## config.mk

```make
export PLATFORM = ihp-sg13g2
export DESIGN_NAME = lfsr_gen
export DESIGN_NICKNAME = d
export VERILOG_FILES = /design/src/rtl/lfsr_pkg.sv /design/src/rtl/lfsr_next_state.sv /design/src/rtl/lfsr_gen.sv
export SDC_FILE = /design/constraint.sdc
export NUM_CORES = 1
export LEC_CHECK = 0
export ABC_AREA = 1
export BUFFER_PORTS_ARGS = -buffer_cell sg13g2_buf_2
export CELL_PAD_IN_SITES_DETAIL_PLACEMENT = 1
export CELL_PAD_IN_SITES_GLOBAL_PLACEMENT = 1
export CORE_MARGIN = 17
export CORE_UTILIZATION = 39
export CTS_CLUSTER_SIZE = 8
export DETAILED_ROUTE_END_ITERATION = 6
export PLACE_DENSITY = 0.76
export REMOVE_ABC_BUFFERS = 1
export SLEW_MARGIN = 5
export SYNTH_ARGS = -nofsm -noshare
export SYNTH_HDL_FRONTEND = slang
export SYNTH_HIERARCHICAL = 1
export SYNTH_SLANG_ARGS = --single-unit
```

## constraint.sdc

```tcl
create_clock -name clk -period 1 [get_ports clk]
set_input_delay 0 -clock clk [delete_from_list [all_inputs] [get_ports clk]]
set_output_delay 0 -clock clk [all_outputs]
set_load 0.03 [all_outputs]
```

## src/rtl/lfsr_pkg.sv

```systemverilog
// rtl/lfsr_pkg.sv - LFSR mode constants and maximal-length tap table
package lfsr_pkg;

    typedef enum logic {
        LFSR_FIB = 1'b0,
        LFSR_GAL = 1'b1
    } lfsr_mode_e;

    localparam int unsigned LFSR_MIN_WIDTH = 3;
    localparam int unsigned LFSR_MAX_WIDTH = 32;

    // Fibonacci mask sets bit k-1 for each term x^k of a primitive polynomial;
    // the Galois mask for the same polynomial is that shifted up one plus x^0.
    function automatic logic [31:0] lfsr_max_taps(input int unsigned width, input lfsr_mode_e mode);
        logic [31:0] fib;
        logic [31:0] mask;
        case (width)
            3:       fib = 32'h0000_0006;
            4:       fib = 32'h0000_000C;
            5:       fib = 32'h0000_0014;
            6:       fib = 32'h0000_0030;
            7:       fib = 32'h0000_0060;
            8:       fib = 32'h0000_00B8;
            9:       fib = 32'h0000_0110;
            10:      fib = 32'h0000_0240;
            11:      fib = 32'h0000_0500;
            12:      fib = 32'h0000_0829;
            13:      fib = 32'h0000_100D;
            14:      fib = 32'h0000_2015;
            15:      fib = 32'h0000_6000;
            16:      fib = 32'h0000_D008;
            17:      fib = 32'h0001_2000;
            18:      fib = 32'h0002_0400;
            19:      fib = 32'h0004_0023;
            20:      fib = 32'h0009_0000;
            21:      fib = 32'h0014_0000;
            22:      fib = 32'h0030_0000;
            23:      fib = 32'h0042_0000;
            24:      fib = 32'h00E1_0000;
            25:      fib = 32'h0120_0000;
            26:      fib = 32'h0200_0023;
            27:      fib = 32'h0400_0013;
            28:      fib = 32'h0900_0000;
            29:      fib = 32'h1400_0000;
            30:      fib = 32'h2000_0029;
            31:      fib = 32'h4800_0000;
            32:      fib = 32'h8020_0003;
            default: fib = 32'h0000_0000;
        endcase
        mask = (width >= 32) ? 32'hFFFF_FFFF : ((32'd1 << width) - 32'd1);
        if (mode == LFSR_GAL) begin
            return ((fib << 1) | 32'd1) & mask;
        end
        return fib;
    endfunction

endpackage

```

## src/rtl/lfsr_next_state.sv

```systemverilog
// rtl/lfsr_next_state.sv - combinational LFSR successor for Fibonacci or Galois form
module lfsr_next_state
    import lfsr_pkg::*;
#(
    parameter int unsigned      WIDTH = 4,
    parameter logic [WIDTH-1:0] TAPS  = WIDTH'(4'b1100)
) (
    input  logic [WIDTH-1:0] q,
    input  lfsr_mode_e       mode,
    output logic [WIDTH-1:0] q_next
);

    logic             fib_fb;
    logic [WIDTH-1:0] fib_next;
    logic [WIDTH-1:0] gal_next;

    always_comb begin
        fib_fb   = ^(q & TAPS);
        fib_next = {q[WIDTH-2:0], fib_fb};
        gal_next = {q[WIDTH-2:0], 1'b0} ^ ({WIDTH{q[WIDTH-1]}} & TAPS);
        q_next   = (mode == LFSR_GAL) ? gal_next : fib_next;
    end

endmodule

```

## src/rtl/lfsr_gen.sv

```systemverilog
// rtl/lfsr_gen.sv - parametrised LFSR generator with seed load, lockup recovery and period measurement
module lfsr_gen
    import lfsr_pkg::*;
#(
    parameter int unsigned      WIDTH  = 4,
    parameter logic [WIDTH-1:0] TAPS   = WIDTH'(4'b1100),
    parameter bit               GALOIS = 1'b0,
    parameter logic [WIDTH-1:0] SEED   = WIDTH'(1)
) (
    input  logic             clk,
    input  logic             rst,
    input  logic             en,
    input  logic             load,
    input  logic [WIDTH-1:0] seed_in,
    output logic [WIDTH-1:0] q,
    output logic             bit_out,
    output logic             wrap,
    output logic [WIDTH-1:0] period,
    output logic             lock_err
);

    if (SEED == '0) begin : g_seed_chk
        $error("lfsr_gen: SEED must be nonzero");
    end
    if (WIDTH < LFSR_MIN_WIDTH || WIDTH > LFSR_MAX_WIDTH) begin : g_width_chk
        $error("lfsr_gen: WIDTH out of range");
    end

    logic [WIDTH-1:0] q_q, q_d;
    logic [WIDTH-1:0] start_q, start_d;
    logic [WIDTH-1:0] cnt_q, cnt_d;
    logic [WIDTH-1:0] period_q, period_d;
    logic             wrap_q, wrap_d;
    logic             lock_err_q, lock_err_d;
    logic [WIDTH-1:0] step_q;

    lfsr_next_state #(
        .WIDTH (WIDTH),
        .TAPS  (TAPS)
    ) u_next (
        .q      (q_q),
        .mode   (lfsr_mode_e'(GALOIS)),
        .q_next (step_q)
    );

    always_comb begin
        q_d        = q_q;
        start_d    = start_q;
        cnt_d      = cnt_q;
        period_d   = period_q;
        wrap_d     = 1'b0;
        lock_err_d = 1'b0;
        if (load) begin
            cnt_d = '0;
            if (seed_in != '0) begin
                q_d     = seed_in;
                start_d = seed_in;
            end else begin
                q_d        = SEED;
                start_d    = SEED;
                lock_err_d = 1'b1;
            end
        end else if (en) begin
            // All-zero state is a fixed point of both forms, so recover instead of stepping.
            if (q_q == '0) begin
                q_d        = SEED;
                start_d    = SEED;
                cnt_d      = '0;
                lock_err_d = 1'b1;
            end else begin
                q_d = step_q;
                if (step_q == start_q) begin
                    period_d = cnt_q + WIDTH'(1);
                    cnt_d    = '0;
                    wrap_d   = 1'b1;
                end else begin
                    cnt_d = cnt_q + WIDTH'(1);
                end
            end
        end
    end

    always_ff @(posedge clk) begin
        if (rst) begin
            q_q        <= SEED;
            start_q    <= SEED;
            cnt_q      <= '0;
            period_q   <= '0;
            wrap_q     <= 1'b0;
            lock_err_q <= 1'b0;
        end else begin
            q_q        <= q_d;
            start_q    <= start_d;
            cnt_q      <= cnt_d;
            period_q   <= period_d;
            wrap_q     <= wrap_d;
            lock_err_q <= lock_err_d;
        end
    end

    assign q        = q_q;
    assign bit_out  = q_q[WIDTH-1];
    assign wrap     = wrap_q;
    assign period   = period_q;
    assign lock_err = lock_err_q;

endmodule
```

; ---- Word level (Yosys, flattened, before mapping)
; Cells that the tools add are included.
[totals]
register_bits = 18
latch_bits = 0
ramBits = 0
mem_bits_ro = 0
inputBits = 8
output_inout_bits = 11
memories = 0
[classes]
add_sub_neg = 1
multipliers = 0
div = 0
magnitude_cmp = 0
n_eq_ne = 1
n_shift = 0
muxes = 14
n_bitwise = 3
reduce_logical = 9
[ops]
columns = op, count
row1 = $mux 4, 9
row2 = $mux 1, 5
row3 = $add 4x1->4 const B, 1
row4 = $eq 4x4->1, 1
row5 = $logic_not 4->1, 1
row6 = $reduce_and 4->1, 1
row7 = $reduce_bool 2->1, 2
row8 = $reduce_bool 4->1, 1
row9 = $reduce_or 4->1, 1
row10 = $reduce_xor 4->1, 1
row11 = $not 1->1, 3
row12 = $reduce_and 2->1, 1
row13 = $reduce_or 2->1, 1

; ---- Longest topological paths before layout
; Gate-level depths: netlist of run 1.
[depth]
word_depth = 4
depth_mapped = 10
ltp_nobuf = 10

; ---- Hierarchy
; The synthesis of run 1 kept the hierarchy.
[modules_own_cells]
columns = module, instances, cells_each, area_per_inst_um2
row1 = lfsr_gen, 1, 121, 1830.6
row2 = lfsr_next_state, 1, 12, 110.7

; ---- Least setup slack after synthesis of run 1
; No wires, ideal clock.
[synth_timing]
path_type = register to register
start = register q_q[2], in the netlist q[2]
end = register period_q[0], in the netlist period[0]
setup_ns = 0.120
arrival_time_ns = 0.970
setup_slack_ns = -0.089
path_stages_with_launch = 10
cell_sequence = dfrbpq_1 inv_4 nand2_2 and3_1 xnor2_1 nand2_2 nor2_2 nand3_1 nand2_1 nor2_1
[synth_via]
elab_chain_cells = 3
[synth_lines]
columns = element, line_no
row1 = "start, declared", lfsr_gen.sv:29  ; logic [WIDTH-1:0] q_q, q_d;
row2 = "start signal, assigned", lfsr_gen.sv:92  ; q_q <= q_d;
row3 = $reduce_xor 4->1, lfsr_next_state.sv:18  ; fib_fb = ^(q & TAPS);
row4 = via step_q[0], lfsr_gen.sv:35  ; logic [WIDTH-1:0] step_q;
row5 = $eq 4x4->1, lfsr_gen.sv:72  ; if (step_q == start_q) begin
row6 = $reduce_and 4->1 (no line), -
row7 = "end signal, assigned", lfsr_gen.sv:95  ; period_q <= period_d;
row8 = "end, declared", lfsr_gen.sv:32  ; logic [WIDTH-1:0] period_q, period_d;
; The timed path passes the listed nets, and every way through them passes these cells.
; A chain may end at the register's enable or synchronous reset.

; ---- Worst setup path in the final report of run 1
[layout_timing]
start = register q_q[2], in the netlist q[2]
end = register period_q[2], in the netlist period[2]
; Same word-level chain as after synthesis.

==> results of run 1 <==
## power by group
group / switching [mW] / total [mW] / internal (mW)
Combinational: 0.131 / 0.219 / 0.0884
Clock: 0.185 / 0.375 / 0.190
Sequential: 0.0195 / 1.02 / 1.00
Total: 0.335 / 1.62 / 1.28
## through the flow
stage | instance area (um^2) | TNS (ns) | power (mW) | hold WS, ns | cells
6_report | 2460 | -0.241 | 1.62 | 0.00661 | 193
5_1_grt | 2460 | -1.06 | 1.69 | 0.0153 | 193
4_1_cts | 2450 | -0.169 | 1.62 | 0.00450 | 192
3_5_place_dp | 2290 | -0.531 | 1.23 | 0.203 | 179
3_3_place_gp | 2290 | -0.107 | 1.23 | 0.198 | 179
2_1_floorplan | 2020 | -1.19 | 1.16 | 0.0527 | 147
## metal layers
layer	part of all wire	vias up	GRT usage	routed length, um
Metal3	0.40	11	0.0825	1550
Metal1	-	544	-	-
Metal4	0.015	0	0	58
Metal5	0	-	0	0
Metal2	0.58	405	0.147	2250
## critical path: cells and delay by family (launching register included)
kind          cells  cell delay, ns
simple gates      7            0.48
flops             1            0.22
xor+xnor          1            0.10
buf+inv           2            0.14
## flip-flops by register name, summed over array words and instances, names as in the netlist
name and count:
q 4, period 4, start_q 4, lock_err 1, wrap 1, cnt_q 4
## final timing paths
check        startpoint          to  slack [ns]  cells after the start
min reg2reg   period[2]   period[2]        0.28                      2
min          seed_in[2]  start_q[2]       0.007                      3
max reg2reg        q[2]   period[2]       -0.06                     10
max                q[2]   period[2]       -0.06                     10
## synth_stat cells (all sizes together)
cell type	number
nand2	28
dfrbpq	18
a21oi	15
nand3	14
inv	13
nor2	13
xnor2	7
buf	5
xor2	5
a22oi	4
o21ai	4
and3	2
nand2b	1
nand4	1
nor2b	1
tiehi	1
tielo	1
## what timing repair did
item,4_1_cts,5_1_grt
resized for setup,5,1
setup buffers,3,2
hold buffers,3,0
hold endpoints to repair,5,0
pin swaps,3,4
setup endpoints to repair,8,11
## kinds of logic (layout without fill, tap and decap cells)
kind of cell,Yosys count,in the layout,synth area share
buf+inv,18,59,0.0729
compound gates,23,23,0.114
flops,18,18,0.454
xor+xnor,12,12,0.0897
simple gates,60,60,0.262
other cells,2,21,0.00748
## cell type report
type / count / area, um^2 / area share
clock buffers: 5 / 72.6 / 0.0295
flip-flops and latches: 18 / 885 / 0.360
inverters: 13 / 81.6 / 0.0332
repair buffers: 39 / 348 / 0.141
clock inverters: 2 / 10.9 / 0.00442
multi-input cells: 95 / 911 / 0.370
tie cells: 21 / 152 / 0.0619
## layout by cell type (no fill, tap or decap)
| cell | synthesis | final |
|---|---|---|
| xnor2_1 | 7 | 7 |
| tiehi | 1 | 18 |
| nand2_1 | 23 | 22 |
| nor2_1 | 10 | 9 |
| dlygate4sd3_1 | 0 | 3 |
| a22oi_1 | 4 | 4 |
| and3_2 | 0 | 1 |
| nand3_1 | 14 | 14 |
| o21ai_1 | 4 | 4 |
| xor2_1 | 5 | 5 |
| nand4_1 | 1 | 1 |
| dfrbpq_2 | 0 | 2 |
| inv_2 | 2 | 3 |
| a21oi_1 | 14 | 14 |
| buf_2 | 1 | 21 |
| nor2b_1 | 1 | 1 |
| buf_1 | 2 | 15 |
| nor2_2 | 3 | 4 |
| tielo | 1 | 3 |
| inv_4 | 1 | 1 |
| inv_1 | 10 | 11 |
| and3_1 | 2 | 1 |
| buf_4 | 1 | 5 |
| nand2b_1 | 1 | 1 |
| dfrbpq_1 | 18 | 16 |
| nand2_2 | 5 | 6 |
| a21oi_2 | 1 | 1 |
==> impl_metrics.json, run 1 <==
{
  "slowest_stage": "dfrbpq_2",
  "cts_root_buf": "buf_4",
  "yosys.area.top_type": "dfrbpq_1",
  "dp_slack_ns": -0.0837,
  "cp.arrival_ns": 1.14,
  "cts.sink_count": 18,
  "rsz0062_at_grt": "yes",
  "die_area_um2": 10900,
  "io_buffers": 18,
  "max_freq_mhz": 946,
  "synthTopCellsByArea": "dfrbpq_1 (45%), nand2_1 (8.6%), a21oi_1 (6.5%)",
  "leakagePower_nw": 132,
  "maxSlewViolCount": 0,
  "violations": "negative setup slack",
  "clk_pin_slew_ns": 0.05,
  "synth_cells": 133,
  "dp_hpwl_mm": 2.99,
  "die_y_um": 105,
  "die_w_um": 105,
  "cp.required_ns": 1.08,
  "grt_max_degree": 9,
  "nNetsFinal": 201,
  "rows": 18,
  "start_kind": "flop",
  "drc_errors": 0,
  "drv_fanout": 0,
  "cts-buffers-inserted": 5,
  "firstDrtPassIters": 6,
  "seq_area_frac_synth": 0.454,
  "pin_count": 19,
  "h-tree-depth": 2,
  "syn_avg_cell_area_um2": 14.6,
  "worstHoldPathType": "input port to flop",
  "grt_pass1_vias": 1055,
  "drt_iter0_markers": 37,
  "worst_slack_ns": -0.0576,
  "finalHoldViolations": 0,
  "postRouteAntennaNets": 0,
  "drive_above_1_share": 0.228,
  "worst_pin_slew_ns": 0.224,
  "ys_types": 25,
  "grt_usage": 0.0552,
  "start_util": 0.407,
  "maxCapViolations": 0,
  "fillers": 366,
  "crit_top_cell": "nand2_2",
  "crit_type": "flop to flop",
  "worst_setup_path_end_kind": "flop",
  "period_share": 1.06,
  "crit_chain": "inv_4, nand2_2, and3_2, xnor2_1, nand2_2, nor2_2, buf_2, nand3_1, nand2_1, nor2_1",
  "antenna_cells": 0,
  "critPathMaxFanout": 4,
  "netlist_area_um2": 1940,
  "synth_top_area_frac": 0.454,
  "crit_path_max_incr_delay_ns": 0.22,
  "fin_skew_ns": 0.00647,
  "syn_to_final_growth_pct": 26.8,
  "relSlewSlack": 0.911,
  "setup_viol": 8,
  "core_region_area_um2": 4770,
  "period_needed_ns": 1.06,
  "tap_cells": 0,
  "place.gp.congestion": 0.453,
  "grt_pass1_wl_mm": 6.42,
  "tritoncts": "done",
  "clockBufferDepth": 2,
  "drt-total-wl_mm": 3.86,
  "yosysWarnings": 4,
  "status": "finished, violations left",
  "antenna_found_initial": 0,
  "vias_per_cell": 4.97,
  "clk_latency_ns": 0.19,
  "wl_per_cell_um": 20.0,
  "fin_util": 0.516,
  "route.vias.total": 960,
  "peakVddDrop_mv": 3.18,
  "overflow": 0,
  "power_density_nw_per_um2": 656,
  "synth_seq_cells": 18
}
Power figures use the tool's default switching activity.
==> inputs of run 2 (changes only) <==
--- a/config.mk
+++ b/config.mk
@@ -10,13 +10,12 @@
 export CELL_PAD_IN_SITES_DETAIL_PLACEMENT = 1
 export CELL_PAD_IN_SITES_GLOBAL_PLACEMENT = 1
 export CORE_MARGIN = 17
-export CORE_UTILIZATION = 39
+export CORE_UTILIZATION = 38
 export CTS_CLUSTER_SIZE = 8
 export DETAILED_ROUTE_END_ITERATION = 6
-export PLACE_DENSITY = 0.76
+export PLACE_DENSITY = 0.75
 export REMOVE_ABC_BUFFERS = 1
 export SLEW_MARGIN = 5
 export SYNTH_ARGS = -nofsm -noshare
 export SYNTH_HDL_FRONTEND = slang
-export SYNTH_HIERARCHICAL = 1
 export SYNTH_SLANG_ARGS = --single-unit
==> impl_metrics.json, run 2 <==
{
  "drive_above_1_share": 0.211,
  "critPathMaxFanout": 6,
  "route.metal4.wl_um": 11,
  "worst_pin_slew_ns": 0.182,
  "path_buf_inv": 1,
  "synth_top_area_frac": 0.496,
  "relSlewSlack": 0.928,
  "crit_chain": "xnor2_1, nand2_1, nor2_2, nand3_1, buf_4, nand2_1, nand2_1, nor2b_1",
  "cp.arrival_ns": 1.03,
  "maxSlewViolCount": 0,
  "synth_top_cells_by_count": "nand2_1 (24), dfrbpq_1 (18), inv_1 (17), a21oi_1 (12), nor2_1 (11)",
  "h-tree-depth": 2,
  "synthXorXnorAreaFrac": 0.0490,
  "nNetsFinal": 183,
  "worst_setup_path_end_kind": "flop",
  "grt_usage": 0.0503,
  "fin_area_um2": 2240,
  "status": "finished, final reports clean",
  "pin_count": 19,
  "synthMuxAreaShare": 0,
  "wl_metal3_mm": 1.43,
  "tap_cells": 0,
  "seq_area_frac_synth": 0.496,
  "start_kind": "flop",
  "firstDrtPassIters": 4,
  "slowest_stage": "dfrbpq_2",
  "place.gp.congestion": 0.475,
  "setup_viol": 0,
  "cp.required_ns": 1.07,
  "layout_commonest_cell": "buf_2",
  "postRouteAntennaNets": 0,
  "clk_pin_slew_ns": 0.07,
  "route.vias.total": 838,
  "switching_share": 0.202,
  "synth_comb_area_leader": "simple AND/OR/NAND/NOR gates",
  "period_share": 0.964,
  "cts-buffers-inserted": 5,
  "drc_errors": 0,
  "finalHoldViolations": 0,
  "core_region_area_um2": 4350,
  "tritoncts": "done",
  "start_util": 0.408,
  "period_needed_ns": 0.964,
  "yosysWarnings": 1,
  "die_area_um2": 10500,
  "grt_pass1_vias": 917,
  "peakVddDrop_mv": 4.02,
  "final_cell_mix": "buf_2 (23), nand2_1 (21), inv_1 (19)",
  "power_density_nw_per_um2": 661,
  "synth_seq_cells": 18,
  "finalPower_mw": 1.48,
  "yosys.area_share.simple": 0.268,
  "pwr-share-seq": 0.689,
  "dp_cells": 162,
  "die_w_um": 102,
  "fin_cells": 175,
  "clk_latency_ns": 0.20,
  "vias_per_cell": 4.79,
  "combPwrFrac": 0.123,
  "synth_compound_area_frac": 0.109,
  "ys_types": 20,
  "rsz0062_at_grt": "yes",
  "wl_metal2_mm": 1.94,
  "syn_avg_cell_area_um2": 14.4,
  "cts_root_buf": "buf_2",
  "setup_tns_ns": 0,
  "synthTopCellsByArea": "dfrbpq_1 (50%), nand2_1 (9.8%), a21oi_1 (6.1%)",
  "crit_top_cell": "nand2_1",
  "rows": 17,
  "p_int_mw": 1.18,
  "yosysMostFrequentCell": "nand2_1",
  "synth_cells": 123,
  "cts.sink_count": 18,
  "netlist_area_um2": 1780,
  "placed_cell_area_um2": 2080,
  "io_buffers": 18,
  "grt_max_degree": 8,
  "wl_per_cell_um": 19.3,
  "drt-total-wl_mm": 3.38,
  "yosys.area.top_type": "dfrbpq_1",
  "crit_type": "flop to flop",
  "worstHoldPathType": "input port to flop",
  "grt_pass1_wl_mm": 5.69,
  "syn_to_final_growth_pct": 25.9,
  "max_freq_mhz": 1040,
  "die_y_um": 102,
  "antenna_cells": 0,
  "drt_iter0_markers": 59,
  "leakagePower_nw": 124,
  "drv_fanout": 0,
  "maxCapViolations": 0,
  "clkPwrFrac": 0.187,
  "p_sw_uw": 299,
  "overflow": 0,
  "synthFlopType": "dfrbpq_1",
  "cp_top_family": "simple AND/OR/NAND/NOR gates",
  "dp_hpwl_mm": 2.72,
  "antenna_found_initial": 0,
  "crit_path_max_incr_delay_ns": 0.24,
  "fin_skew_ns": 0.0140,
  "clockBufferDepth": 2
}
run 2: cell type report:
| type | count | area, um^2 |
|---|---|---|
| clock buffers | 5 | 45.4 |
| clock inverters | 2 | 10.9 |
| fillers | 319 | 2110 |
| inverters | 17 | 92.5 |
| multi-input cells | 84 | 773 |
| flip-flops and latches | 18 | 885 |
| tie cells | 18 | 131 |
| repair buffers | 31 | 299 |
run 2: kinds of logic (layout without fill, tap and decap cells):
family                 after synthesis  count (layout)
buffers and inverters               20              55
flip-flops                          18              18
XOR/XNOR                             6               6
other                                1              18
AND/OR/NAND/NOR                     58              58
AO/OA/AOI/OAI                       20              20
run 2: metal layers:
metal / global-route usage / share of wire / vias up
Metal2: 0.133 / 0.57 / 349
Metal4: 0 / 0.0033 / 0
Metal1: - / - / 485
Metal5: 0 / 0 / -
Metal3: 0.0757 / 0.42 / 4
run 2: final timing paths:
check / startpoint / end / slack (ns) / cells past startpoint
worst max-delay path: q[2] / period[2] / 0.04 / 8
worst min-delay path: seed_in[2] / start_q[2] / 0.009 / 3
worst max register to register: q[2] / period[2] / 0.04 / 8
worst min register to register: start_q[3] / start_q[3] / 0.32 / 2
run 2: stage by stage:
stage	hold WS, ns	util	worst slack (ns)
3_5_place_dp	0.161	0.477	-0.0294
2_1_floorplan	0.0527	-	-0.0640
4_1_cts	0.00522	0.501	0.0148
6_report	0.00892	0.514	0.0361
3_3_place_gp	0.159	0.477	0.000378
5_1_grt	0.0233	0.514	-0.0908
run 2: repair_timing:
| action | CTS | global route |
|---|---|---|
| setup buffers | 1 | 3 |
| setup endpoints to repair | 4 | 10 |
| hold endpoints to repair | 3 | 0 |
| pin swaps | 1 | 3 |
| resized for setup | 1 | 7 |
| hold buffers | 2 | 0 |
run 2: worst reg2reg max path: stages, from the launching register on:
cell      delay, ns
dfrbpq_2       0.24
xnor2_1        0.11
nand2_1        0.08
nor2_2         0.09
nand3_1        0.09
buf_4          0.10
nand2_1        0.04
nand2_1        0.05
nor2b_1        0.05
run 2: power by group through the flow:
stage	sequential (mW)	combinational [mW]	clock (mW)
2_1_floorplan	1.05	0.0901	0
3_3_place_gp	1.03	0.164	0
3_5_place_dp	1.04	0.167	0
4_1_cts	1.02	0.173	0.288
5_1_grt	1.02	0.207	0.321
6_report	1.02	0.183	0.277
==> inputs of run 3 (changes only) <==
--- a/config.mk
+++ b/config.mk
@@ -13,6 +13,7 @@
 export CORE_UTILIZATION = 38
 export CTS_CLUSTER_SIZE = 8
 export DETAILED_ROUTE_END_ITERATION = 6
+export MAX_ROUTING_LAYER = Metal4
 export PLACE_DENSITY = 0.75
 export REMOVE_ABC_BUFFERS = 1
 export SLEW_MARGIN = 5
==> impl_metrics.json, run 3 (synthesized netlist as in run 2, its figures left out) <==
{
  "pin_count": 19,
  "r2r_cells": 8,
  "worst_setup_path_end_kind": "flop",
  "worstHoldPathType": "input port to flop",
  "postRouteAntennaNets": 0,
  "finalHoldViolations": 0,
  "final_cell_mix": "buf_2 (23), nand2_1 (21), inv_1 (19)",
  "critPathMaxFanout": 5,
  "r2r_setup_slack_ns": 0.04,
  "maxSlewViolCount": 0,
  "drive_above_1_share": 0.211,
  "status": "finished, final reports clean",
  "die_area_um2": 10500,
  "io_buffers": 18,
  "r2r-end": "period[2]",
  "h-tree-depth": 2,
  "route.vias.total": 845,
  "grtUsagemetal4": 0,
  "grt_pass1_vias": 926,
  "drc_errors": 0,
  "leakagePower_nw": 124,
  "tap_cells": 0,
  "antenna_cells": 0,
  "rows": 17,
  "maxCapViolations": 0,
  "hold_depth": 3,
  "max_freq_mhz": 1040,
  "period_needed_ns": 0.963,
  "multi_input_area_um2": 773,
  "tritoncts": "done",
  "syn_to_final_growth_pct": 25.9,
  "worst_pin_slew_ns": 0.187,
  "crit_path_start": "q[1]",
  "overflow": 0,
  "wl_per_cell_um": 19.4,
  "grt_busiest_layer": "Metal2",
  "grt_pass1_wl_mm": 5.70,
  "vias_per_cell": 4.83,
  "period_share": 0.963,
  "seq_area_um2": 885,
  "fin_util": 0.514,
  "crit_type": "flop to flop",
  "grtUsagemetal2": 0.133,
  "clk_pin_slew_ns": 0.05,
  "fin_skew_ns": 0.0133,
  "drv_fanout": 0,
  "clockBufferDepth": 2,
  "dp_hpwl_mm": 2.72,
  "power_density_nw_per_um2": 661,
  "rr_startpoint": "q[1]",
  "place.gp.congestion": 0.593,
  "clk_latency_ns": 0.20,
  "die_w_um": 102,
  "relSlewSlack": 0.926,
  "cp.required_ns": 1.07,
  "min_from": "seed_in[2]",
  "start_util": 0.408,
  "fillers": 319,
  "drt-total-wl_mm": 3.40,
  "setup_viol": 0,
  "firstDrtPassIters": 4,
  "peakVddDrop_mv": 4.01,
  "rsz0062_at_grt": "yes",
  "layout_commonest_cell": "buf_2",
  "grt_max_degree": 8,
  "cp.arrival_ns": 1.03,
  "die_y_um": 102,
  "cts-buffers-inserted": 5,
  "grt_usage": 0.0701,
  "antenna_found_initial": 0,
  "hold_path_end": "start_q[2]",
  "nNetsFinal": 183,
  "cts_root_buf": "buf_2",
  "drt_iter0_markers": 49,
  "cts.sink_count": 18,
  "use_metal3": 0.0757,
  "start_kind": "flop",
  "core_region_area_um2": 4350,
  "finalPower_mw": 1.48
}
-- run 3: worst max-delay path, cell delays in order (launching register included) --
cell and delay (ns):
dfrbpq_1 0.24, xnor2_1 0.11, nand2_1 0.08, nor2_2 0.09, nand3_1 0.09, buf_4 0.10, nand2_1 0.04, nand2_1 0.05
nor2b_1 0.05
-- run 3: repair_timing --
action / 4_1_cts / 5_1_grt
pin swaps: 1 / 3
hold endpoints to repair: 3 / 0
setup buffers: 1 / 3
gates resized for setup: 1 / 7
setup endpoints to repair: 4 / 10
hold buffers: 2 / 0
-- run 3: power breakdown --
part | total (mW) | switching [mW] | internal (mW)
logic | 0.183 | 0.108 | 0.0746
clock network | 0.276 | 0.170 | 0.106
registers | 1.02 | 0.0194 | 1.00
total | 1.48 | 0.298 | 1.18
-- run 3: cell type report --
class,instances,share of cell area
clock buffer,5,0.0203
clock inverter,2,0.00487
inverter,17,0.0414
multi-input combinational,84,0.345
sequential,18,0.396
tie,18,0.0584
timing repair buffer,31,0.134
-- run 3: through the flow --
step | hold slack (ns) | setup WS (ns) | cell area [um^2] | cells | setup TNS [ns]
final | 0.0120 | 0.0374 | 2240 | 175 | 0
after global routing | 0.0233 | -0.0908 | 2240 | 175 | -0.427
after CTS | 0.00522 | 0.0148 | 2180 | 172 | 0
after detailed placement | 0.161 | -0.0294 | 2080 | 162 | -0.0985
after global placement | 0.159 | 0.000378 | 2080 | 162 | 0
after floorplan | 0.0527 | -0.0640 | 1860 | 137 | -0.256
-- run 3: how the worst max path moves through the flow --
stage	endpoint	slack [ns]	cells past startpoint
3_3_place_gp	period[0]	0.0004	7
4_1_cts	period[2]	0.01	8
5_1_grt	period[1]	-0.09	8
6_report	period[2]	0.04	8
2_1_floorplan	period[0]	-0.06	7
3_5_place_dp	period[0]	-0.03	7
-- run 3: layer usage --
metal   vias to the layer above  share of wire  routed length (um)
Metal4                        0         0.0029                  10
Metal1                      486              -                   -
Metal5                        -              0                   0
Metal3                        6           0.42                1430
Metal2                      353           0.58                1950
